===== config.mk =====
export PLATFORM = ihp-sg13g2
export DESIGN_NAME = out_sig_compactor
export DESIGN_NICKNAME = d
export VERILOG_FILES = /design/src/rtl/out_sig_compactor.sv
export SDC_FILE = /design/constraint.sdc
export NUM_CORES = 1
export LEC_CHECK = 0
export ABC_AREA = 1
export BUFFER_PORTS_ARGS = -buffer_cell sg13g2_buf_4
export CAP_MARGIN = 20
export CORE_AREA = 20 20 203 206
export CTS_BUF_LIST = sg13g2_buf_8
export DETAILED_ROUTE_END_ITERATION = 8
export DIE_AREA = 0 0 223 226
export GPL_ROUTABILITY_DRIVEN = 0
export PLACE_DENSITY = 0.75
export SLEW_MARGIN = 5
export SYNTH_ARGS = -nofsm -noshare
export SYNTH_HDL_FRONTEND = slang
export SYNTH_SLANG_ARGS = --single-unit
export TNS_END_PERCENT = 20

===== constraint.sdc =====
create_clock -name clk -period 4.07 [get_ports clk]
set_clock_uncertainty 0.15 [all_clocks]
set_input_delay 0.6105 -clock clk [delete_from_list [all_inputs] [get_ports clk]]
set_output_delay 0.6105 -clock clk [all_outputs]
set_load 0.01 [all_outputs]

===== src/rtl/out_sig_compactor.sv =====
// Folds each valid output word to SIG_W bits and compacts it into a MISR over a
// programmed number of samples, presenting one signature per run.
module out_sig_compactor #(
    parameter int unsigned IN_W  = 330,
    parameter int unsigned SIG_W = 32,
    parameter logic [SIG_W-1:0] POLY = SIG_W'(32'h04C11DB7),
    parameter logic [SIG_W-1:0] SEED = SIG_W'(32'hFFFFFFFF),
    parameter int unsigned CNT_W = 32
) (
    input  logic             clk,
    input  logic             rst_n,
    input  logic [IN_W-1:0]  in_data,
    input  logic             in_valid,
    input  logic             start,
    input  logic [CNT_W-1:0] cfg_cycles,
    input  logic             clear,
    input  logic             sig_ack,
    output logic             busy,
    output logic             sig_valid,
    output logic [SIG_W-1:0] signature,
    output logic [CNT_W-1:0] sample_count
);

    localparam int unsigned N_CHUNK = (IN_W + SIG_W - 1) / SIG_W;
    localparam int unsigned PAD_W   = N_CHUNK * SIG_W;

    typedef enum logic [1:0] {
        IDLE = 2'd0,
        RUN  = 2'd1,
        DONE = 2'd2
    } state_t;

    state_t           state;
    logic [CNT_W-1:0] cfg_q;

    logic [PAD_W-1:0] padded_c;
    logic [SIG_W-1:0] fold_c;
    logic [SIG_W-1:0] sig_step_c;
    logic [CNT_W-1:0] cnt_inc_c;

    // XOR-fold of the zero-padded input word, then one MISR step on the current signature
    always_comb begin
        padded_c = PAD_W'(in_data);
        fold_c   = '0;
        for (int k = 0; k < int'(N_CHUNK); k++) begin
            fold_c = fold_c ^ padded_c[k*SIG_W +: SIG_W];
        end
        sig_step_c = {signature[SIG_W-2:0], 1'b0}
                   ^ (signature[SIG_W-1] ? POLY : '0)
                   ^ fold_c;
        cnt_inc_c  = sample_count + CNT_W'(1);
    end

    always_ff @(posedge clk) begin
        if (!rst_n) begin
            state        <= IDLE;
            busy         <= 1'b0;
            sig_valid    <= 1'b0;
            signature    <= SEED;
            sample_count <= '0;
            cfg_q        <= '0;
        end else if (clear) begin
            state        <= IDLE;
            busy         <= 1'b0;
            sig_valid    <= 1'b0;
            signature    <= SEED;
            sample_count <= '0;
        end else begin
            case (state)
                IDLE, DONE: begin
                    if (start) begin
                        cfg_q        <= cfg_cycles;
                        signature    <= SEED;
                        sample_count <= '0;
                        // A zero-length run finishes immediately with the seed as its signature
                        if (cfg_cycles == '0) begin
                            state     <= DONE;
                            busy      <= 1'b0;
                            sig_valid <= 1'b1;
                        end else begin
                            state     <= RUN;
                            busy      <= 1'b1;
                            sig_valid <= 1'b0;
                        end
                    end else if (state == DONE && sig_ack) begin
                        state     <= IDLE;
                        sig_valid <= 1'b0;
                    end
                end
                RUN: begin
                    if (in_valid) begin
                        signature    <= sig_step_c;
                        sample_count <= cnt_inc_c;
                        if (cnt_inc_c == cfg_q) begin
                            state     <= DONE;
                            busy      <= 1'b0;
                            sig_valid <= 1'b1;
                        end
                    end
                end
                default: begin
                    state     <= IDLE;
                    busy      <= 1'b0;
                    sig_valid <= 1'b0;
                end
            endcase
        end
    end

endmodule


-- Word level (Yosys, flattened, before mapping)
Cells that the tools add are included.
- $add $sub $neg: 1
- multipliers: 0
- div/mod/pow operators: 0
- order comparisons: 0
- equal/unequal tests: 7
- shift-type cells: 0
- multiplexer cells: 24
- bitwise logic cells: 14
- reduce and logical (&&, ||, !) cells: 10
- operator list (cell ; number):
    32-bit bitwise XOR ; 10
    32-bit two-way mux ; 4
    32-bit one-hot mux with 2 select lines ; 2
    32-bit by 1-bit adder with 32-bit output (second input constant) ; 1
    32-bit == test ; 1
    32-bit logical NOT ; 1
    32-bit by 10-bit bitwise XOR with 32-bit output ; 1
    32-bit by 27-bit bitwise XOR with 32-bit output ; 1
    27-bit two-way mux ; 1
    3-bit AND reduction ; 4
    2-bit two-way mux ; 5
    1-bit two-way mux ; 9
    2-bit inequality test (second input constant) ; 3
    1-bit one-hot mux with 2 select lines ; 2
    2-bit one-hot mux with 2 select lines ; 1
    2-bit OR reduction ; 2
    3-bit inequality test (second input constant) ; 1
    2-bit by 1-bit == test with 1-bit output (second input constant) ; 1
    2-bit == test (second input constant) ; 1
    2-bit logical NOT ; 1
    1-bit NOT ; 2
    2-bit nonzero test ; 1
    1-bit logical AND ; 1
- register bits: 100
- bits in latches: 0
- bits in writable memories: 0
- bits in read-only memories: 0
- input bits: 368
- output and inout port bits: 66
- memories kept: 0

-- Longest topological paths before layout
Gate-level depths: netlist of the first run.
- depth in word-level cells: 13
- mapped depth: 28
- depth with buffers taken out: 27

-- Worst setup path after synthesis of the first run
OpenSTA, ideal clock, no wires.
- path type: reg2reg
- start point: reg sample_count[0]
- end point: reg sig_valid
- library setup time: 0.119 ns
- data arrival time: 2.448 ns
- required time: 3.801 ns
- slack: 1.353 ns
- stages on the path, launching flop included: 25
- path buffers: 1
- cell sequence: dfrbpq_1 > buf_16 > nand3_1 > nor3_2 > nand4_1 > nor3_2 > nand4_1 > nor3_2 > nand3_1 > nor3_2 > nand3_1 > nor2_2 > nand2b_2 > xnor2_1 > nand2_2 > nand2_2 > nor2_1 > nand2_2 > nor2b_2 > nand2_2 > nand2_2 > nand2_2 > nand2_2 > nand2_2 > nor2_2
- word-level cells in the longest chain between the ends: 4
- ends and longest elaborated chain (element ; line ; text):
    start, declared ; 21 ; output logic [CNT_W-1:0] sample_count
    start signal, assigned ; 93 ; sample_count <= cnt_inc_c;
    32-bit by 1-bit adder with 32-bit output ; 51 ; cnt_inc_c = sample_count + CNT_W'(1);
    32-bit == test ; 94 ; if (cnt_inc_c == cfg_q) begin
    2-bit inequality test (no source line) ; - ;
    3-bit AND reduction (no source line) ; - ;
    end signal, assigned ; 58 ; sig_valid <= 1'b0;
    end signal, assigned ; 97 ; sig_valid <= 1'b1;
    end signal, assigned ; 104 ; sig_valid <= 1'b0;
    end, declared ; 19 ; output logic sig_valid,
Every way passes these cells.
A chain may end at the register's enable or synchronous reset.

-- Worst setup path after layout of the first run
Same ends and word-level chain as after synthesis.

==> metrics.txt, run 1 <==
first-pass GRT wire length=68800 um; GR peak layer=Metal2; Longest Clk Path Bufs=2; CTS HTree Levels=4; WL final=48100 um; average cell area after synthesis=14.1 um2; residual DRC count=0; Post-Layout Inst Area=22300 um2; Critical Path RT=4.03 ns; CTS root buffer=buf_8; Critical Path End Type=flip-flop; Syn-to-layout area delta=50.8%; Metal4 usage=0.155%; peak supply drop=3.60 mV; max-fanout violation count=1; critical path class=reg2reg; GRT Metal2 Usage=26.8%; CTS tree=done; synthesized cell area=14800 um2; total negative setup slack=0 ns; DR pass1 iterations=4; Detailed Place HPWL=43700 um; Clock Latency Late Sink=0.23 ns; max_cap viols=0; Switching Fraction=22.1%; clk slew on worst S/H paths=0.03 ns; Worst Tran Pin Value=0.365 ns; initial antenna violation count=0; PortBufs=433; Pwr Total=2.60 mW; vias in the first global route=8921; status=finished with violations; most frequent cells in the layout=buf_4, xnor2_1, inv_1; # resized after CTS=0; chip width=223 um; # diodes=0; worst-path fanout max=8; setup violators final=0; Yosys reg bits=99; Placed Area=21800 um2; post-route clock period utilization=77.0%; gr usage total=12.7%; Fmax=319 MHz; total CTS buffers=17; Metal3 Use GR=23.8%; post-synth cell types=27; die area=50400 um2; Psw=0.575 mW; Leak=843 nW; clk sink count=99; IO Pins=434; Max Slew Vio Count=0; relative slew slack=85.4%; sequential power share=51.5%; fraction of layout cells with a size suffix above 1=29.5%; Finished Layout Cells=1619; failing checks=max-fanout violations; WL/cell=29.7 um; CORE AREA=33100 um2; startpoint types=flip-flop; Initial DRC Count=297; Hold Path Class=reg2reg; commonest non-fill, non-tap cell in the layout=buf_4; Mapped Cells=1047; hold_buf cts=0; yosys warns=1; Initial Utilization=44.7%; Setup Fix Bufs, Post-CTS=0; post-DR vias/cell=5.11; chip height=226 um; multi-input gate area in the final layout=9020 um2; clock network power share=21.6%; RSZ-0062 raised after global routing=no; Final min period=3.13 ns; Gate power share=26.9%; Hold Fails Final Rpt=0; grt ovf=0; Pwr Density=117 nW/um2; FF/Latch Area=4850 um2; fill cell count=1718; largest net degree at the start of global routing=17; Antenna Nets Post-Route=0; placed cells=1589; vias post-DR=8278; Internal=2.03 mW; number of cell rows=48; n_taps=0; fin util=67.3%; register area share after synthesis=32.8%; critical path arrival=3.10 ns; layout net count=1976
==> critical path, stage by stage, from the launching register on <==
cell and delay (ns):
dfrbpq_1 0.27, nand3_1 0.21, nor3_2 0.12, nand4_1 0.19, nor3_2 0.15, nand4_1 0.27, nor3_2 0.14, nand3_1 0.16
nor3_2 0.13, nand3_1 0.17, nor2_2 0.19, nand2b_2 0.11, xnor2_1 0.15, nand2_2 0.05, nand2_2 0.04, nor2_1 0.08
nand2_2 0.06, nor2b_2 0.06, nand2_2 0.06, nand2_2 0.05, nand2_2 0.08, nand2_2 0.04, nand2_2 0.04, nor2_2 0.05
==> metal layers <==
| metal | wire length [um] | vias to the layer above |
|---|---|---|
| Metal5 | 0 | - |
| Metal4 | 618 | 0 |
| Metal3 | 25000 | 108 |
| Metal2 | 22500 | 3708 |
| Metal1 | - | 4462 |
==> sequential cells by signal (all words and copies together), names as in the netlist <==
| signal | flops |
|---|---|
| busy | 1 |
| cfg_q | 32 |
| sample_count | 32 |
| sig_valid | 1 |
| signature | 32 |
| state | 1 |
==> final timing paths <==
| kind | slack, ns | to | depth (start not counted) | start |
|---|---|---|---|---|
| min | 0.15 | cfg_q[7] | 2 | cfg_q[7] |
| max reg2reg | 0.94 | sig_valid | 23 | sample_count[0] |
| max | 0.94 | sig_valid | 23 | sample_count[0] |
| min reg2reg | 0.15 | cfg_q[7] | 2 | cfg_q[7] |
==> through the flow <==
step / setup slack [ns] / hold slack [ns]
final: 0.935 / 0.150
after global routing: 0.685 / 0.167
after CTS: 0.963 / 0.153
after detailed placement: 0.982 / 0.145
after global placement: 1.10 / 0.141
after floorplan: 1.35 / 0.125
==> cell families after synthesis <==
group	after synthesis	share of synthesized area, %
xor gates and xnor gates	340	33.4
buffers and inverters	146	6.13
and+or+nand+nor	251	14.4
other	1	0.0491
DFF	99	32.8
AOI/OAI and AO/OA	210	13.2
==> cell usage after synthesis <==
cell	instances	area share (%)
nor2b_1	1	0.061
buf_2	1	0.061
xnor2_1	302	30
xor2_1	38	3.7
inv_2	1	0.049
nor4_1	8	0.59
o21ai_1	89	5.5
nand3_1	28	1.7
nor3_2	7	0.77
tiehi	1	0.049
nand2_2	12	0.88
nor3_1	6	0.37
nor2b_2	1	0.086
a21o_1	1	0.086
dfrbpq_1	99	33
nor2_2	4	0.29
and3_1	3	0.26
buf_1	36	1.8
nor2_1	51	2.5
a21oi_1	97	6.0
buf_16	1	0.31
nand4_1	9	0.66
inv_1	107	3.9
nand2_1	104	5.1
nand2b_1	15	0.92
nand2b_2	2	0.20
a22oi_1	23	1.7
==> area by class of cell <==
type / count / share of cell area, %
clock buffer: 17 / 1.80
multi-input combinational: 801 / 40.5
clock inverter: 13 / 0.317
sequential: 99 / 21.8
tie: 99 / 3.22
timing repair buffer: 482 / 29.8
inverter: 108 / 2.65
==> power by group through the flow <==
stage / combinational, mW / clock [mW] / sequential, mW
3_5_place_dp: 0.697 / 0 / 1.35
4_1_cts: 0.699 / 0.574 / 1.34
2_1_floorplan: 0.380 / 0 / 1.35
5_1_grt: 0.762 / 0.609 / 1.34
3_3_place_gp: 0.685 / 0 / 1.35
6_report: 0.701 / 0.562 / 1.34
Power figures use the tool's default switching activity.
==> run 2, diff against run 1 <==
==> constraint.sdc (replaced) <==
create_clock -name clk -period 3.3 [get_ports clk]
set_clock_uncertainty 0.15 [all_clocks]
set_input_delay 0.495 -clock clk [delete_from_list [all_inputs] [get_ports clk]]
set_output_delay 0.495 -clock clk [all_outputs]
set_load 0.01 [all_outputs]
==> run 2 against run 1 <==
  * Register-to-register slack got worse by 0.72 ns
  * Total power rose by 23%
  * Global-route usage barely moved
  * Critical path depth did not move
  * Non-clock buffer count rose by 8
  * The flow still finishes with violations (max-fanout violations)
  * Clock power rose by 23%
  * Highest routed layer is now Metal5
  * Critical path type unchanged
  * Setup slack got worse by 0.72 ns
==> metrics.txt, run 2 (same netlist as run 1, synthesis figures left out) <==
Syn-to-layout area delta=51.3%; Initial DRC Count=282; clk sink count=99; critical path class=reg2reg; initial antenna violation count=0; vias in the first global route=8993; Worst Tran Pin Value=0.342 ns; Post-Layout Inst Area=22400 um2; Detailed Place HPWL=43800 um; CORE AREA=33100 um2; placed cells=1588; Largest regs=cfg_q x32, sample_count x32, signature x32; peak supply drop=2.81 mV; Critical Path End Type=flip-flop; relative slew slack=86.3%; Critical Path RT=3.27 ns; total CTS buffers=17; Leak=844 nW; chip height=226 um; Hold Crit Depth=2; largest net degree at the start of global routing=17; critical path arrival=3.05 ns; post-route clock period utilization=93.4%; Pwr Density=144 nW/um2; PortBufs=433; status=finished with violations; Longest Clk Path Bufs=2; startpoint types=flip-flop; Hold Path Class=reg2reg; chip width=223 um; CTS HTree Levels=4; vias post-DR=8299; Psw=0.711 mW; Clock Latency Late Sink=0.23 ns; CTS root buffer=buf_8; max_cap viols=0; failing checks=max-fanout violations; Hold Fails Final Rpt=0; fraction of layout cells with a size suffix above 1=29.5%; most frequent cells in the layout=buf_4, xnor2_1, inv_1; residual DRC count=0; clock network power share=21.6%; Switching Fraction=22.1%; commonest non-fill, non-tap cell in the layout=buf_4; first-pass GRT wire length=69200 um; WL/cell=29.7 um; gr usage total=12.7%; grt ovf=0; worst-path fanout max=8; WL final=48300 um; Finished Layout Cells=1627; Antenna Nets Post-Route=0; Gate power share=26.9%; Initial Utilization=44.7%; setup violators final=0; Final min period=3.08 ns; CTS tree=done; Internal=2.50 mW; IO Pins=434; clk slew on worst S/H paths=0.03 ns; R2R depth=23; Placed Area=21800 um2; die area=50400 um2; DR pass1 iterations=4; number of cell rows=48; hold_buf cts=0; layout net count=1984; Fmax=324 MHz; sequential power share=51.5%; fill cell count=1667; max-fanout violation count=1; # diodes=0; n_taps=0; Max Slew Vio Count=0; post-DR vias/cell=5.10
==> run 2: cell count changes in the layout (fill, tap and decap cells not counted), sizes merged <==
| cell | delta |
|---|---|
| buf | +8 |
==> run 2: area by class of cell <==
class | instances | area [um2] | area share (%)
multi-input cells | 801 | 9020 | 40.4
clock inverters | 13 | 70.8 | 0.317
repair buffers | 490 | 6700 | 30.0
tie cells | 99 | 719 | 3.21
flip-flops and latches | 99 | 4850 | 21.7
clock buffers | 17 | 401 | 1.79
inverters | 108 | 590 | 2.64
==> run 2: power by group through the flow <==
stage	clock network (mW)	logic [mW]	registers [mW]
floorplan	0	0.469	1.66
global placement	0	0.846	1.67
detailed placement	0	0.861	1.67
CTS	0.709	0.863	1.65
global route	0.756	0.938	1.66
finish	0.693	0.865	1.65
==> run 2: path summary, 6_finish.rpt <==
kind              slack (ns)         to             from
hold reg to reg         0.16   cfg_q[3]         cfg_q[3]
hold / removal          0.16   cfg_q[3]         cfg_q[3]
setup / recovery        0.22  sig_valid  sample_count[0]
setup reg to reg        0.22  sig_valid  sample_count[0]
==> run 2: per-stage QoR <==
| stage | hold WS (ns) | setup TNS (ns) | setup slack, ns | power, mW | util [%] |
|---|---|---|---|---|---|
| after floorplan | 0.125 | 0 | 0.583 | 2.13 | - |
| after global placement | 0.139 | 0 | 0.339 | 2.51 | 65.9 |
| after detailed placement | 0.144 | 0 | 0.217 | 2.53 | 65.9 |
| after CTS | 0.154 | 0 | 0.189 | 3.23 | 67.3 |
| after global routing | 0.171 | -0.0562 | -0.0282 | 3.35 | 67.6 |
| final | 0.156 | 0 | 0.217 | 3.21 | 67.6 |
==> run 2: critical path, stage by stage (launching register included) <==
cell	delay [ns]
dfrbpq_1	0.28
nand2_1	0.13
nor3_1	0.14
nand4_1	0.24
nor3_2	0.14
nand4_1	0.13
buf_2	0.12
nor3_2	0.11
nand3_1	0.21
nor3_2	0.12
nand3_1	0.18
nand2_1	0.11
nand2_1	0.06
nand2_1	0.04
nand3_1	0.09
nor3_1	0.15
nand3_1	0.11
nor3_1	0.13
nand2_2	0.08
nand2_2	0.04
nand2_2	0.07
nand2_2	0.04
nand2_2	0.05
nor2_2	0.05
==> run 2: what timing repair did <==
item / in CTS / in global routing
setup buffers: 0 / 9
endpoints found under the hold margin: 0 / 0
setup endpoints to repair: 0 / 2
gates resized for setup: 0 / 1
==> run 2: layer usage <==
| layer | routed length (um) | vias to the layer above | GRT usage [%] |
|---|---|---|---|
| Metal1 | - | 4475 | - |
| Metal2 | 22700 | 3707 | 26.7 |
| Metal3 | 24900 | 115 | 24.0 |
| Metal4 | 753 | 2 | 0.301 |
| Metal5 | 2 | - | 0 |
==> run 3, diff against run 2 <==
==> constraint.sdc (replaced) <==
create_clock -name clk -period 4 [get_ports clk]
set_clock_uncertainty 0.15 [all_clocks]
set_input_delay 0.6 -clock clk [delete_from_list [all_inputs] [get_ports clk]]
set_output_delay 0.6 -clock clk [all_outputs]
set_load 0.01 [all_outputs]
==> run 3 against run 2 <==
  * The run still ends with max-fanout violations unresolved
  * Setup slack gained 0.64 ns
  * Routed wire length grew 0.12%
  * Maximum frequency shrank 1.8%
  * Hold slack lost 0.0066 ns
  * Die area is the same
  * Non-clock buffer count shrank 8
  * Sequential power shrank 18%
  * Clock power shrank 18%
  * Critical endpoint unchanged
  * Highest routed layer is now Metal4
==> metrics.txt, run 3 (same netlist as run 1, synthesis figures left out) <==
Pwr Density=119 nW/um2; PortBufs=433; max_cap viols=0; routed wl Metal3=25100 um; RR Startpoint=sample_count[0]; relative slew slack=85.4%; largest net degree at the start of global routing=17; chip width=223 um; post-route clock period utilization=78.5%; commonest non-fill, non-tap cell in the layout=buf_4; Critical Path RT=3.96 ns; CORE AREA=33100 um2; DP Worst Slack=0.884 ns; multi-input gate area in the final layout=9020 um2; CTS HTree Levels=4; Final min period=3.14 ns; Fmax=319 MHz; residual DRC count=0; Longest Clk Path Bufs=2; number of cell rows=48; Setup crit start=sample_count[0]; setup violators final=0; WL/cell=29.9 um; final worst slack=0.861 ns; gr usage total=12.7%; post-DR vias/cell=5.09; Initial Utilization=44.7%; failing checks=max-fanout violations; Setup Fix Bufs, Post-CTS=0; fill cell count=1726; min-delay src=cfg_q[26]; Hold Path Class=reg2reg; die area=50400 um2; Initial DRC Count=286; peak supply drop=3.47 mV; critical path arrival=3.10 ns; first-pass GRT wire length=69500 um; WL final=48400 um; clk slew on worst S/H paths=0.03 ns; slowest stage cell, crit path=nand4_1; vias in the first global route=9071; Critical Path End Type=flip-flop; critical-path cell list=nand3_1, nor3_2, nand4_1, nor3_2, nand4_1, nor3_2, nand3_1, nor3_2, nand3_1, nor2_2, nand2b_2, xnor2_1, nand2_2, nand2_2, nor2_1, nand2_2, nor2b_2, nand2_2, nand2_2, nand2_2, nand2_2, nand2_2, nor2_2; IO Pins=434; CTS root buffer=buf_8; Post-Layout Inst Area=22300 um2; Largest regs=cfg_q x32, sample_count x32, signature x32; RSZ-0062 raised after global routing=no; n_taps=0; Placed Area=21800 um2; max-fanout violation count=1; grt ovf=0; # diodes=0; Max Slew Vio Count=0; initial antenna violation count=0; Pwr Total=2.65 mW; DR pass1 iterations=4; vias post-DR=8246; total CTS buffers=17; FF/Latch Area=4850 um2; Leak=841 nW; Clock Latency Late Sink=0.23 ns; chip height=226 um; Hold Fails Final Rpt=0; hold_buf cts=0; clk sink count=99; Routed Metal2 length=22400 um; Antenna Nets Post-Route=0; status=finished with violations; startpoint types=flip-flop; Syn-to-layout area delta=50.8%; WL Metal4=859 um; total negative setup slack=0 ns; worst-path fanout max=8; most frequent cells in the layout=buf_4, xnor2_1, inv_1; # resized after CTS=0; Worst Tran Pin Value=0.366 ns; CP most frequent cell=nand2_2; fraction of layout cells with a size suffix above 1=29.5%; layout net count=1976; Detailed Place HPWL=44000 um; CTS tree=done; critical path class=reg2reg; Crit path largest cell delay=0.28 ns
[run 3: changes by cell type in the layout (fill, tap and decap cells not counted), sizes merged]
cell	change
buf	-8
[run 3: cell type report]
cell class                 instances  area share (%)
multi-input combinational        801            40.5
tie                               99            3.22
timing repair buffer             482            29.8
clock inverter                    13           0.317
inverter                         108            2.65
sequential                        99            21.8
clock buffer                      17            1.80
[run 3: final timing paths]
kind / end / slack (ns) / cells past startpoint
setup / recovery: sig_valid / 0.86 / 23
hold / removal: cfg_q[26] / 0.15 / 2
setup reg to reg: sig_valid / 0.86 / 23
hold reg to reg: cfg_q[26] / 0.15 / 2
[run 3: worst max-delay path: cells and delay by family, from the launching register on]
kind          cells  cell delay, ns
flops             1            0.27
xor+xnor          1            0.16
simple gates     22            2.45
[run 3: per-layer routing]
layer   GRT usage [%]  up-vias  share of wire, %
Metal5              0        -                 0
Metal4          0.258        0               1.8
Metal3           24.1      120                52
Metal2           26.7     3667                46
Metal1              -     4459                 -
[run 3: where the power goes]
part | internal [mW] | total [mW] | switching (mW)
registers | 1.34 | 1.36 | 0.0192
clock network | 0.320 | 0.571 | 0.250
logic | 0.398 | 0.712 | 0.313
[run 3: per-stage QoR]
stage | util, % | hold WS [ns] | instances
3_5_place_dp | 65.9 | 0.140 | 1589
4_1_cts | 67.3 | 0.149 | 1619
6_report | 67.3 | 0.149 | 1619
5_1_grt | 67.3 | 0.162 | 1619
3_3_place_gp | 65.9 | 0.138 | 1589
2_1_floorplan | - | 0.125 | 1145
